**src/rtl/alu_share_arbiter_pkg.sv**
```systemverilog
// Shared types, constants and the round-robin pick for the shared-ALU arbiter.
package alu_pkg;

  localparam int ALU_W        = 16;
  localparam int MAX_REQ      = 8;
  localparam int FLAG_CARRY   = 0;
  localparam int FLAG_ILLEGAL = 1;

  typedef enum logic [2:0] {
    OP_ADD  = 3'b000,
    OP_MUL  = 3'b001,
    OP_SUB  = 3'b010,
    OP_AND  = 3'b011,
    OP_OR   = 3'b100,
    OP_XOR  = 3'b101,
    OP_NOT  = 3'b110,
    OP_RSVD = 3'b111
  } opcode_e;

  typedef enum logic [1:0] {
    ST_IDLE = 2'd0,
    ST_EXEC = 2'd1,
    ST_RESP = 2'd2
  } state_e;

  // First set bit of valid searching upward from last+1, wrapping modulo num.
  // Callers check that some bit is set; otherwise last is returned unchanged.
  function automatic int unsigned rr_pick(input logic [MAX_REQ-1:0] valid,
                                          input int unsigned last,
                                          input int unsigned num);
    int unsigned pick;
    int unsigned idx;
    logic        found;
    pick  = last;
    found = 1'b0;
    for (int unsigned off = 1; off <= MAX_REQ; off++) begin
      idx = (last + off) % num;
      if (!found && (off <= num) && valid[3'(idx)]) begin
        pick  = idx;
        found = 1'b1;
      end
    end
    return pick;
  endfunction

endpackage

```
**src/rtl/alu_share_arbiter_if.sv**
```systemverilog
// Request/response bundle between the issuing engines and the shared-ALU arbiter.
interface alu_share_arbiter_if #(
  parameter int NUM_REQ = 4,
  parameter int WIDTH   = 16,
  parameter int ID_W    = $clog2(NUM_REQ)
);
  // Handshakes: a transfer happens on a rising edge where valid and ready are
  // both high; valid never waits on ready, and ready may depend on valid.
  logic [NUM_REQ-1:0]       req_valid;
  logic [NUM_REQ*3-1:0]     req_opcode;
  logic [NUM_REQ*WIDTH-1:0] req_a;
  logic [NUM_REQ*WIDTH-1:0] req_b;
  logic [NUM_REQ-1:0]       req_ready;
  logic                     rsp_valid;
  logic                     rsp_ready;
  logic [ID_W-1:0]          rsp_id;
  logic [WIDTH-1:0]         rsp_result;
  logic [1:0]               rsp_flags;

  modport master (
    output req_valid, req_opcode, req_a, req_b, rsp_ready,
    input  req_ready, rsp_valid, rsp_id, rsp_result, rsp_flags
  );

  modport slave (
    input  req_valid, req_opcode, req_a, req_b, rsp_ready,
    output req_ready, rsp_valid, rsp_id, rsp_result, rsp_flags
  );

endinterface

```
**src/rtl/alu_share_arbiter_core.sv**
```systemverilog
// Purely combinational ALU: add/sub with carry/borrow, bitwise ops, illegal detect.
module alu_core
  import alu_pkg::*;
#(
  parameter int WIDTH = ALU_W
) (
  input  logic [WIDTH-1:0] a,
  input  logic [WIDTH-1:0] b,
  input  opcode_e          opcode,
  output logic [WIDTH-1:0] result,
  output logic             carry,
  output logic             illegal
);

  logic [WIDTH:0] sum;
  logic [WIDTH:0] diff;

  assign sum  = {1'b0, a} + {1'b0, b};
  // The extended difference goes negative exactly when a < b, so its top bit is the borrow.
  assign diff = {1'b0, a} - {1'b0, b};

  always_comb begin
    result  = '0;
    carry   = 1'b0;
    illegal = 1'b0;
    case (opcode)
      OP_ADD: begin
        result = sum[WIDTH-1:0];
        carry  = sum[WIDTH];
      end
      OP_SUB: begin
        result = diff[WIDTH-1:0];
        carry  = diff[WIDTH];
      end
      OP_AND:  result = a & b;
      OP_OR:   result = a | b;
      OP_XOR:  result = a ^ b;
      OP_NOT:  result = ~a;
      default: illegal = 1'b1;
    endcase
  end

endmodule

```
**src/rtl/alu_share_arbiter.sv**
```systemverilog
// Round-robin arbiter sharing one registered ALU datapath between NUM_REQ requesters.
module alu_share_arbiter
  import alu_pkg::*;
#(
  parameter int NUM_REQ = 4,
  parameter int WIDTH   = ALU_W,
  parameter int ID_W    = $clog2(NUM_REQ)
) (
  input  logic                clk,
  input  logic                rst,
  alu_share_arbiter_if.slave  bus,
  output state_e              dbg_state
);

  state_e           state_q, state_d;
  logic [ID_W-1:0]  last_grant_q, last_grant_d;
  logic [ID_W-1:0]  rsp_id_q, rsp_id_d;
  opcode_e          op_q, op_d;
  logic [WIDTH-1:0] a_q, a_d;
  logic [WIDTH-1:0] b_q, b_d;
  logic [WIDTH-1:0] result_q, result_d;
  logic [1:0]       flags_q, flags_d;

  logic             any_valid;
  logic [ID_W-1:0]  grant_idx;
  logic [WIDTH-1:0] alu_result;
  logic             alu_carry;
  logic             alu_illegal;

  assign any_valid = |bus.req_valid;
  assign grant_idx = ID_W'(rr_pick(MAX_REQ'(bus.req_valid), 32'(last_grant_q), NUM_REQ));

  alu_core #(.WIDTH(WIDTH)) u_alu_core (
    .a       (a_q),
    .b       (b_q),
    .opcode  (op_q),
    .result  (alu_result),
    .carry   (alu_carry),
    .illegal (alu_illegal)
  );

  always_comb begin
    state_d       = state_q;
    last_grant_d  = last_grant_q;
    rsp_id_d      = rsp_id_q;
    op_d          = op_q;
    a_d           = a_q;
    b_d           = b_q;
    result_d      = result_q;
    flags_d       = flags_q;
    bus.req_ready = '0;
    case (state_q)
      ST_IDLE: begin
        // Gated by rst so no grant can be seen while reset is held.
        if (any_valid && !rst) begin
          bus.req_ready[grant_idx] = 1'b1;
          op_d         = opcode_e'(bus.req_opcode[3*int'(grant_idx) +: 3]);
          a_d          = bus.req_a[WIDTH*int'(grant_idx) +: WIDTH];
          b_d          = bus.req_b[WIDTH*int'(grant_idx) +: WIDTH];
          last_grant_d = grant_idx;
          rsp_id_d     = grant_idx;
          state_d      = ST_EXEC;
        end
      end
      ST_EXEC: begin
        result_d               = alu_result;
        flags_d                = '0;
        flags_d[FLAG_CARRY]    = alu_carry;
        flags_d[FLAG_ILLEGAL]  = alu_illegal;
        state_d                = ST_RESP;
      end
      ST_RESP: begin
        if (bus.rsp_ready) state_d = ST_IDLE;
      end
      default: state_d = ST_IDLE;
    endcase
  end

  always_ff @(posedge clk or posedge rst) begin
    if (rst) begin
      state_q      <= ST_IDLE;
      last_grant_q <= ID_W'(NUM_REQ - 1);
      rsp_id_q     <= '0;
      op_q         <= OP_ADD;
      a_q          <= '0;
      b_q          <= '0;
      result_q     <= '0;
      flags_q      <= '0;
    end else begin
      state_q      <= state_d;
      last_grant_q <= last_grant_d;
      rsp_id_q     <= rsp_id_d;
      op_q         <= op_d;
      a_q          <= a_d;
      b_q          <= b_d;
      result_q     <= result_d;
      flags_q      <= flags_d;
    end
  end

  assign bus.rsp_valid  = (state_q == ST_RESP);
  assign bus.rsp_id     = rsp_id_q;
  assign bus.rsp_result = result_q;
  assign bus.rsp_flags  = flags_q;
  assign dbg_state      = state_q;

endmodule

```
**src/flat_wrapper.sv**
```systemverilog
// flat-port wrapper written by rule: the top's interface ports become plain ports
module alu_share_arbiter_flat import alu_pkg::*;
#(
  parameter int NUM_REQ = 4,
  parameter int WIDTH   = ALU_W,
  parameter int ID_W    = $clog2(NUM_REQ)
)
  (clk, rst, dbg_state, bus_req_valid, bus_req_opcode, bus_req_a, bus_req_b, bus_rsp_ready, bus_req_ready, bus_rsp_valid, bus_rsp_id, bus_rsp_result, bus_rsp_flags);
  alu_share_arbiter_if #(.NUM_REQ(NUM_REQ), .WIDTH(WIDTH), .ID_W(ID_W)) bus_i ();
  input  logic clk;
  input  logic rst;
  output state_e dbg_state;
  input wire logic [$bits(bus_i.req_valid)-1:0] bus_req_valid;
  input wire logic [$bits(bus_i.req_opcode)-1:0] bus_req_opcode;
  input wire logic [$bits(bus_i.req_a)-1:0] bus_req_a;
  input wire logic [$bits(bus_i.req_b)-1:0] bus_req_b;
  input wire logic [$bits(bus_i.rsp_ready)-1:0] bus_rsp_ready;
  output wire logic [$bits(bus_i.req_ready)-1:0] bus_req_ready;
  output wire logic [$bits(bus_i.rsp_valid)-1:0] bus_rsp_valid;
  output wire logic [$bits(bus_i.rsp_id)-1:0] bus_rsp_id;
  output wire logic [$bits(bus_i.rsp_result)-1:0] bus_rsp_result;
  output wire logic [$bits(bus_i.rsp_flags)-1:0] bus_rsp_flags;
  assign bus_i.req_valid = bus_req_valid;
  assign bus_i.req_opcode = bus_req_opcode;
  assign bus_i.req_a = bus_req_a;
  assign bus_i.req_b = bus_req_b;
  assign bus_i.rsp_ready = bus_rsp_ready;
  assign bus_req_ready = bus_i.req_ready;
  assign bus_rsp_valid = bus_i.rsp_valid;
  assign bus_rsp_id = bus_i.rsp_id;
  assign bus_rsp_result = bus_i.rsp_result;
  assign bus_rsp_flags = bus_i.rsp_flags;
  alu_share_arbiter #(.NUM_REQ(NUM_REQ), .WIDTH(WIDTH), .ID_W(ID_W)) u_core (.clk(clk), .rst(rst), .bus(bus_i), .dbg_state(dbg_state));
endmodule
```
**config.mk**
```make
export PLATFORM = asap7
export DESIGN_NAME = alu_share_arbiter_flat
export DESIGN_NICKNAME = d
export VERILOG_FILES = /design/src/rtl/alu_share_arbiter_pkg.sv /design/src/rtl/alu_share_arbiter_if.sv /design/src/rtl/alu_share_arbiter_core.sv /design/src/rtl/alu_share_arbiter.sv /design/src/flat_wrapper.sv
export SDC_FILE = /design/constraint.sdc
export NUM_CORES = 1
export LEC_CHECK = 0
export ABC_AREA = 1
export BUFFER_PORTS_ARGS = -buffer_cell BUFx2_ASAP7_75t_R
export CAP_MARGIN = 15
export CORE_MARGIN = 1
export CORE_UTILIZATION = 45
export CORNER = WC
export CTS_CLUSTER_DIAMETER = 25
export DETAILED_ROUTE_END_ITERATION = 12
export GPL_TIMING_DRIVEN = 0
export PLACE_DENSITY = 0.8
export SLEW_MARGIN = 40
export SYNTH_ARGS = -nofsm -noshare
export SYNTH_HDL_FRONTEND = slang
export SYNTH_SLANG_ARGS = --single-unit
```
**constraint.sdc**
```tcl
# times in ps, capacitances in fF
create_clock -name clk -period 520 [get_ports clk]
set_input_delay 0 -clock clk [delete_from_list [all_inputs] [get_ports clk]]
set_output_delay 0 -clock clk [all_outputs]
set_load 0.5 [all_outputs]
```
Word-level counts from Yosys, hierarchy flattened. Cells that the tools add are included.

Register bits: 59. Logic and storage cells: 77.

Add/sub/neg operators: 6. Multiply operators: 1. Magnitude comparators: 6. Eq/ne operators: 9. Shifts and indexed selects: 3. Mux-type cells: 25. Bitwise operators: 4. Reduce and logical (&&, ||, !) cells: 15.

Operators by type and width (number): variable part select 64 x 7 -> 16 bit (2); one-hot mux 16 bit (6 select lines) (1); variable part select 12 x 32 -> 3 bit (1); adder 16 x 16 -> 17 bit (1); subtractor 16 x 16 -> 17 bit (1); AND 16 bit (1); < comparator 2 x 4 -> 1 bit (second input constant) (4); NOT 16 bit (1); OR 16 bit (1); XOR 16 bit (1); two-way mux 2 bit (6); equality test 3 bit (second input constant) (3); two-way mux 1 bit (9); binary-select mux 1 bit (select 2 bit) (4); two-way mux 4 bit (2); equality test 3 x 2 -> 1 bit (second input constant) (2); one-hot mux 2 bit (3 select lines) (1); OR reduction 6 bit (1); logical AND 1 bit (5); adder 2 x 1 -> 2 bit (second input constant) (2); adder 2 bit (second input constant) (2); zero test 1 bit (4); multiplier 2 x 2 -> 4 bit (first input constant) (1); AND reduction 2 bit (2); 11 further kinds (11).

Longest topological paths before layout.
Depth after elaboration: 19. Depth in mapped cells: 13.

By module. From an unflattened synthesis, not the netlist that was laid out.

Cell total of the unflattened synthesis: 1080. Area, all modules: 121.597 um^2.

By module, submodules not included: alu_share_arbiter (instances 1, cells each 620, area each 76.253 um^2, seq. area each 22.366 um^2); alu_core (instances 1, cells each 460, area each 45.344 um^2, seq. area each 0.000 um^2).

Worst setup path after synthesis. Ideal clock, no wire load.

Kind: input -> register. Start: input rst. End: register u_core.state_q[0] (netlist: u_core.dbg_state[0]). Setup time: 46.7 ps. Data arrival time: 554.4 ps. Data required time: 473.3 ps. Path slack: -81.1 ps. Cell stages on the path: 5. Buffers on the path: 2. Cell sequence: INVx1 > AND3x1 > AND2x2 > BUFx2 > BUFx2.

Cells in the longest elaborated chain, start to end: 4.

Ends and longest elaborated chain: start: declaration (line flat_wrapper.sv:11) `input logic rst;`; zero test 1 bit (line alu_share_arbiter.sv:55) `if (any_valid && !rst) begin`; logical AND 1 bit (line alu_share_arbiter.sv:55); inequality test 2 x 1 -> 1 bit (no source line); AND reduction 2 bit (no source line); end signal: assignment (line alu_share_arbiter.sv:90) `state_q <= state_d;`; end: declaration (line alu_share_arbiter.sv:15) `state_e state_q, state_d;`.

Every way passes these cells. A chain may end at the register's enable or synchronous reset.

Final worst setup path.
Start: register u_core.last_grant_q[0]. End: register u_core.b_q[0].

Cells in the longest elaborated chain, start to end: 14. Elaborated cells on any way between the ends: 26. Those cells by class: add/sub (4); shift (1); mux (15); reduce/logical (6).

Ends and longest elaborated chain: start: declaration (line alu_share_arbiter.sv:16) `logic [ID_W-1:0] last_grant_q, last_grant_d;`; start signal: assignment (line alu_share_arbiter.sv:82) `last_grant_q <= ID_W'(NUM_REQ - 1);`; start signal: assignment (line alu_share_arbiter.sv:91) `last_grant_q <= last_grant_d;`; adder 2 x 1 -> 2 bit (line alu_share_arbiter_pkg.sv:37) `idx = (last + off) % num;`; binary-select mux 1 bit (select 2 bit) (line alu_share_arbiter_pkg.sv:38) `if (!found && (off <= num) && valid[3'(idx)]) begin`; two-way mux 1 bit (not written as such) (line alu_share_arbiter_pkg.sv:38); two-way mux 1 bit (line alu_share_arbiter_pkg.sv:38); zero test 1 bit (line alu_share_arbiter_pkg.sv:38); logical AND 1 bit (line alu_share_arbiter_pkg.sv:38); two-way mux 1 bit (line alu_share_arbiter_pkg.sv:38); zero test 1 bit (line alu_share_arbiter_pkg.sv:38); logical AND 1 bit (line alu_share_arbiter_pkg.sv:38); two-way mux 1 bit (line alu_share_arbiter_pkg.sv:38); zero test 1 bit (line alu_share_arbiter_pkg.sv:38); logical AND 1 bit (line alu_share_arbiter_pkg.sv:38); two-way mux 2 bit * (line alu_share_arbiter_pkg.sv:38); variable part select 64 x 7 -> 16 bit * (line alu_share_arbiter.sv:59) `b_d = bus.req_b[WIDTH*int'(grant_idx) +: WIDTH];`; end signal: assignment (line alu_share_arbiter.sv:86) `b_q <= '0;`; end signal: assignment (line alu_share_arbiter.sv:95) `b_q <= b_d;`; end: declaration (line alu_share_arbiter.sv:20) `logic [WIDTH-1:0] b_q, b_d;`.

Mark *: on every way between the ends. The rest lies on a longest branch, timed or not. The select of a mux whose other input is x is not followed.

==> impl_metrics.tcl <==
set metrics [dict create \
    drcViolationCount 0 \
    floorplan.initialDensity_pct 46.0 \
    post-route-util_pct 63.3 \
    path_delay_family "simple AND/OR/NAND/NOR gates" \
    portBuffers 173 \
    drt_iter0_drc 253 \
    wl_per_cell_um 2.47 \
    cts_tree "built" \
    syn-instance-count 981 \
    num_rows 59 \
    top_level_ports 174 \
    dp_slack_ps -104 \
    reg2reg_depth 13 \
    drive_gt1_share_pct 42.1 \
    syn_to_final_growth_pct 37.7 \
    max_slew.worst_pin.slew_ps 161 \
    multi_input_area_um2 85.4 \
    yosysTopAreaCellShare_pct 18.8 \
    grt_pass1_wl_mm 5.84 \
    die-area_um2 333 \
    slew_violations 0 \
    worstPathRequired_ps 581 \
    cp_cell_sequence "BUFx12, NOR2x1, NOR2x2, AND2x4, INVx1, AOI21x1, NAND2x2, BUFx12f, BUFx12f, NAND3x1, AOI21x1, NOR2x1, AOI21x1" \
    syn_area_um2 119 \
    hold_viol_final 0 \
    die_h_um 18.2 \
    synth_common_cells "AOI21x1, NOR2x1, OAI21x1, INVx1, NAND3x1" \
    grt_pass1_vias 10769 \
    wl_mm 4.01 \
    cts_max_level 3 \
    synth-async-reset-ratio_pct 100 \
    setup_violations 43 \
    first_pass_iters 4 \
    busiest_layer "M2" \
    ys_seq_elements 59 \
    gp_congestion 0.611 \
    rrSetupSlack_ps -103 \
    timing.rr.start "u_core.last_grant_q[0]" \
    m2Wirelength_mm 1.25 \
    drv_cap 0 \
    hp-class "input port to flop" \
    final_nets 1646 \
    vias 11861 \
    hold_depth 6 \
    synth-main-ff-cell "DFFASRHQNx1" \
    grt_util_all_layers_pct 13.7 \
    critPathArrivalTime_ps 683 \
    min_to "u_core.b_q[7]" \
    tns_ps -3632 \
    cts.path.max_buffers 2 \
    status "complete, but fails checks" \
    clk_pin_slew_worst_paths_ps 32 \
    insertion_delay_ps 94 \
    cts_buffers 9 \
    rsz0062_at_grt "yes" \
    cp_common_cell "AOI21x1" \
    fin_crit_sh_pct 120 \
    ant_nets 0 \
    wl_m4_um 545 \
    filler_cell_count 1083 \
    avgSynthCellArea_um2 0.121 \
    grt_overflow 0 \
    clock_skew_ps 6.55 \
    timing.rr.end "u_core.b_q[0]" \
    period_needed_ps 623 \
    end_kind "flop" \
    min_from "bus_req_b[55]" \
    grtUsagem2_pct 29.2 \
    clock-root-buffer "BUFx4" \
    cp-start-kind "flop" \
    synth.most_common_cell "AOI21x1" \
    seqCellArea_um2 22.4 \
    synth_warnings 1 \
    vias_per_cell 7.32 \
    path_buf_inv 4 \
    crit_path_max_incr_delay_ps 114 \
    crit_path_top_delay_cell "DFFASRHQNx1" \
    die_w_um 18.2 \
    coreArea_um2 258 \
    crit_fanout 10 \
    crit_type "flop to flop" \
    finalWorstSetupSlack_ps -103 \
    grt_use_m4_pct 4.40 \
    wl_m3_mm 2.02 \
    cts_num_sinks 59 \
    dp.cells 1333 \
    ys_top_cells_by_area "DFFASRHQNx1, AOI21x1, OAI21x1" \
    max_freq_mhz 1610 \
    hpwl_mm 2.57 \
    grt_max_degree 20 \
    grt_use_m3_pct 28.5 \
    yosysSeqAreaShare_pct 18.8 \
    diodes 0 \
    instances_no_fill 1620 \
    violations "negative setup slack" \
    synth_top_cell_by_area "DFFASRHQNx1" \
    ys_types 42 \
    max-slew-margin-rel_pct 49.6 \
]
-- cell usage in the layout (no fill, tap or decap), drive strengths merged, types with 12 or more instances in the layout --
cell       instances
AND2              26
OA21              18
TIEHI             59
INV              117
AO21              33
BUF              520
XOR2              13
AOI21            184
NAND2             50
XNOR2             12
OAI21            116
AND3              12
NAND3             74
DFFASRHQN         59
NOR2             153
-- metrics by stage --
step / hold slack (ps) / cell area, um^2
after floorplan: 11.8 / 121
after global placement: 41.8 / 137
after detailed placement: 16.1 / 138
after CTS: 0.00924 / 161
after global routing: 2.72 / 163
final: 4.05 / 163
-- state kept, by name, indices dropped and copies added, names as in the netlist --
name                   cells
u_core.bus.rsp_id          2
u_core.last_grant_q        2
u_core.bus.rsp_flags       2
u_core.bus.rsp_result     16
u_core.b_q                16
u_core.dbg_state           2
u_core.op_q                3
u_core.a_q                16
-- what timing repair did --
item | 4_1_cts | 5_1_grt
endpoints found under the hold margin | 78 | 1
endpoints found under the setup margin | 47 | 50
gates resized for setup | 48 | 34
gates cloned | 2 | 1
setup buffers | 31 | 19
pin swaps | 14 | 17
hold buffers | 218 | 1
-- worst register-to-register path, stage delays in order, from the launching register on --
cell         delay (ps)
DFFASRHQNx1         114
BUFx12               58
NOR2x1               36
NOR2x2               34
AND2x4               40
INVx1                35
AOI21x1              47
NAND2x2              46
BUFx12f              42
BUFx12f              40
NAND3x1              18
AOI21x1              26
NOR2x1               30
AOI21x1              25
-- area by class of cell --
cell class	count	area share [%]
inverter	114	3.16
sequential	59	13.7
buffer	60	4.77
timing repair buffer	447	21.4
clock buffer	13	0.883
clock inverter	3	0.152
tap	118	2.11
tie	59	1.58
multi-input combinational	747	52.3
-- worst max path at each step --
stage,startpoint,to,slack [ps],depth (start not counted)
floorplan,u_core.last_grant_q[0],u_core.a_q[10],-46,12
global placement,u_core.last_grant_q[0],u_core.a_q[11],-98,12
detailed placement,u_core.last_grant_q[0],u_core.a_q[0],-104,12
CTS,u_core.last_grant_q[0],bus_req_ready[3],-72,10
global route,u_core.last_grant_q[0],u_core.b_q[0],-105,13
finish,u_core.last_grant_q[0],u_core.b_q[0],-103,13
-- per-layer routing --
| layer | vias up | share of wire (%) |
|---|---|---|
| M7 | - | 0 |
| M6 | 0 | 0 |
| M5 | 0 | 4.7 |
| M4 | 165 | 14 |
| M3 | 1153 | 50 |
| M2 | 6280 | 31 |
| M1 | 4263 | - |
-- logic make-up (layout without fill, tap and decap cells) --
family / after synthesis / after routing / synth area share (%)
AOI/OAI and AO/OA: 380 / 380 / 36.9
and+or+nand+nor: 335 / 335 / 29.9
buffers and inverters: 174 / 637 / 9.97
DFF: 59 / 59 / 18.8
xor gates and xnor gates: 25 / 25 / 3.40
adders and majority gates: 7 / 7 / 0.897
other: 1 / 59 / 0.0368
Power is not shown: default switching activity piles up to over one toggle a cycle in this logic, so the estimate is an artifact.
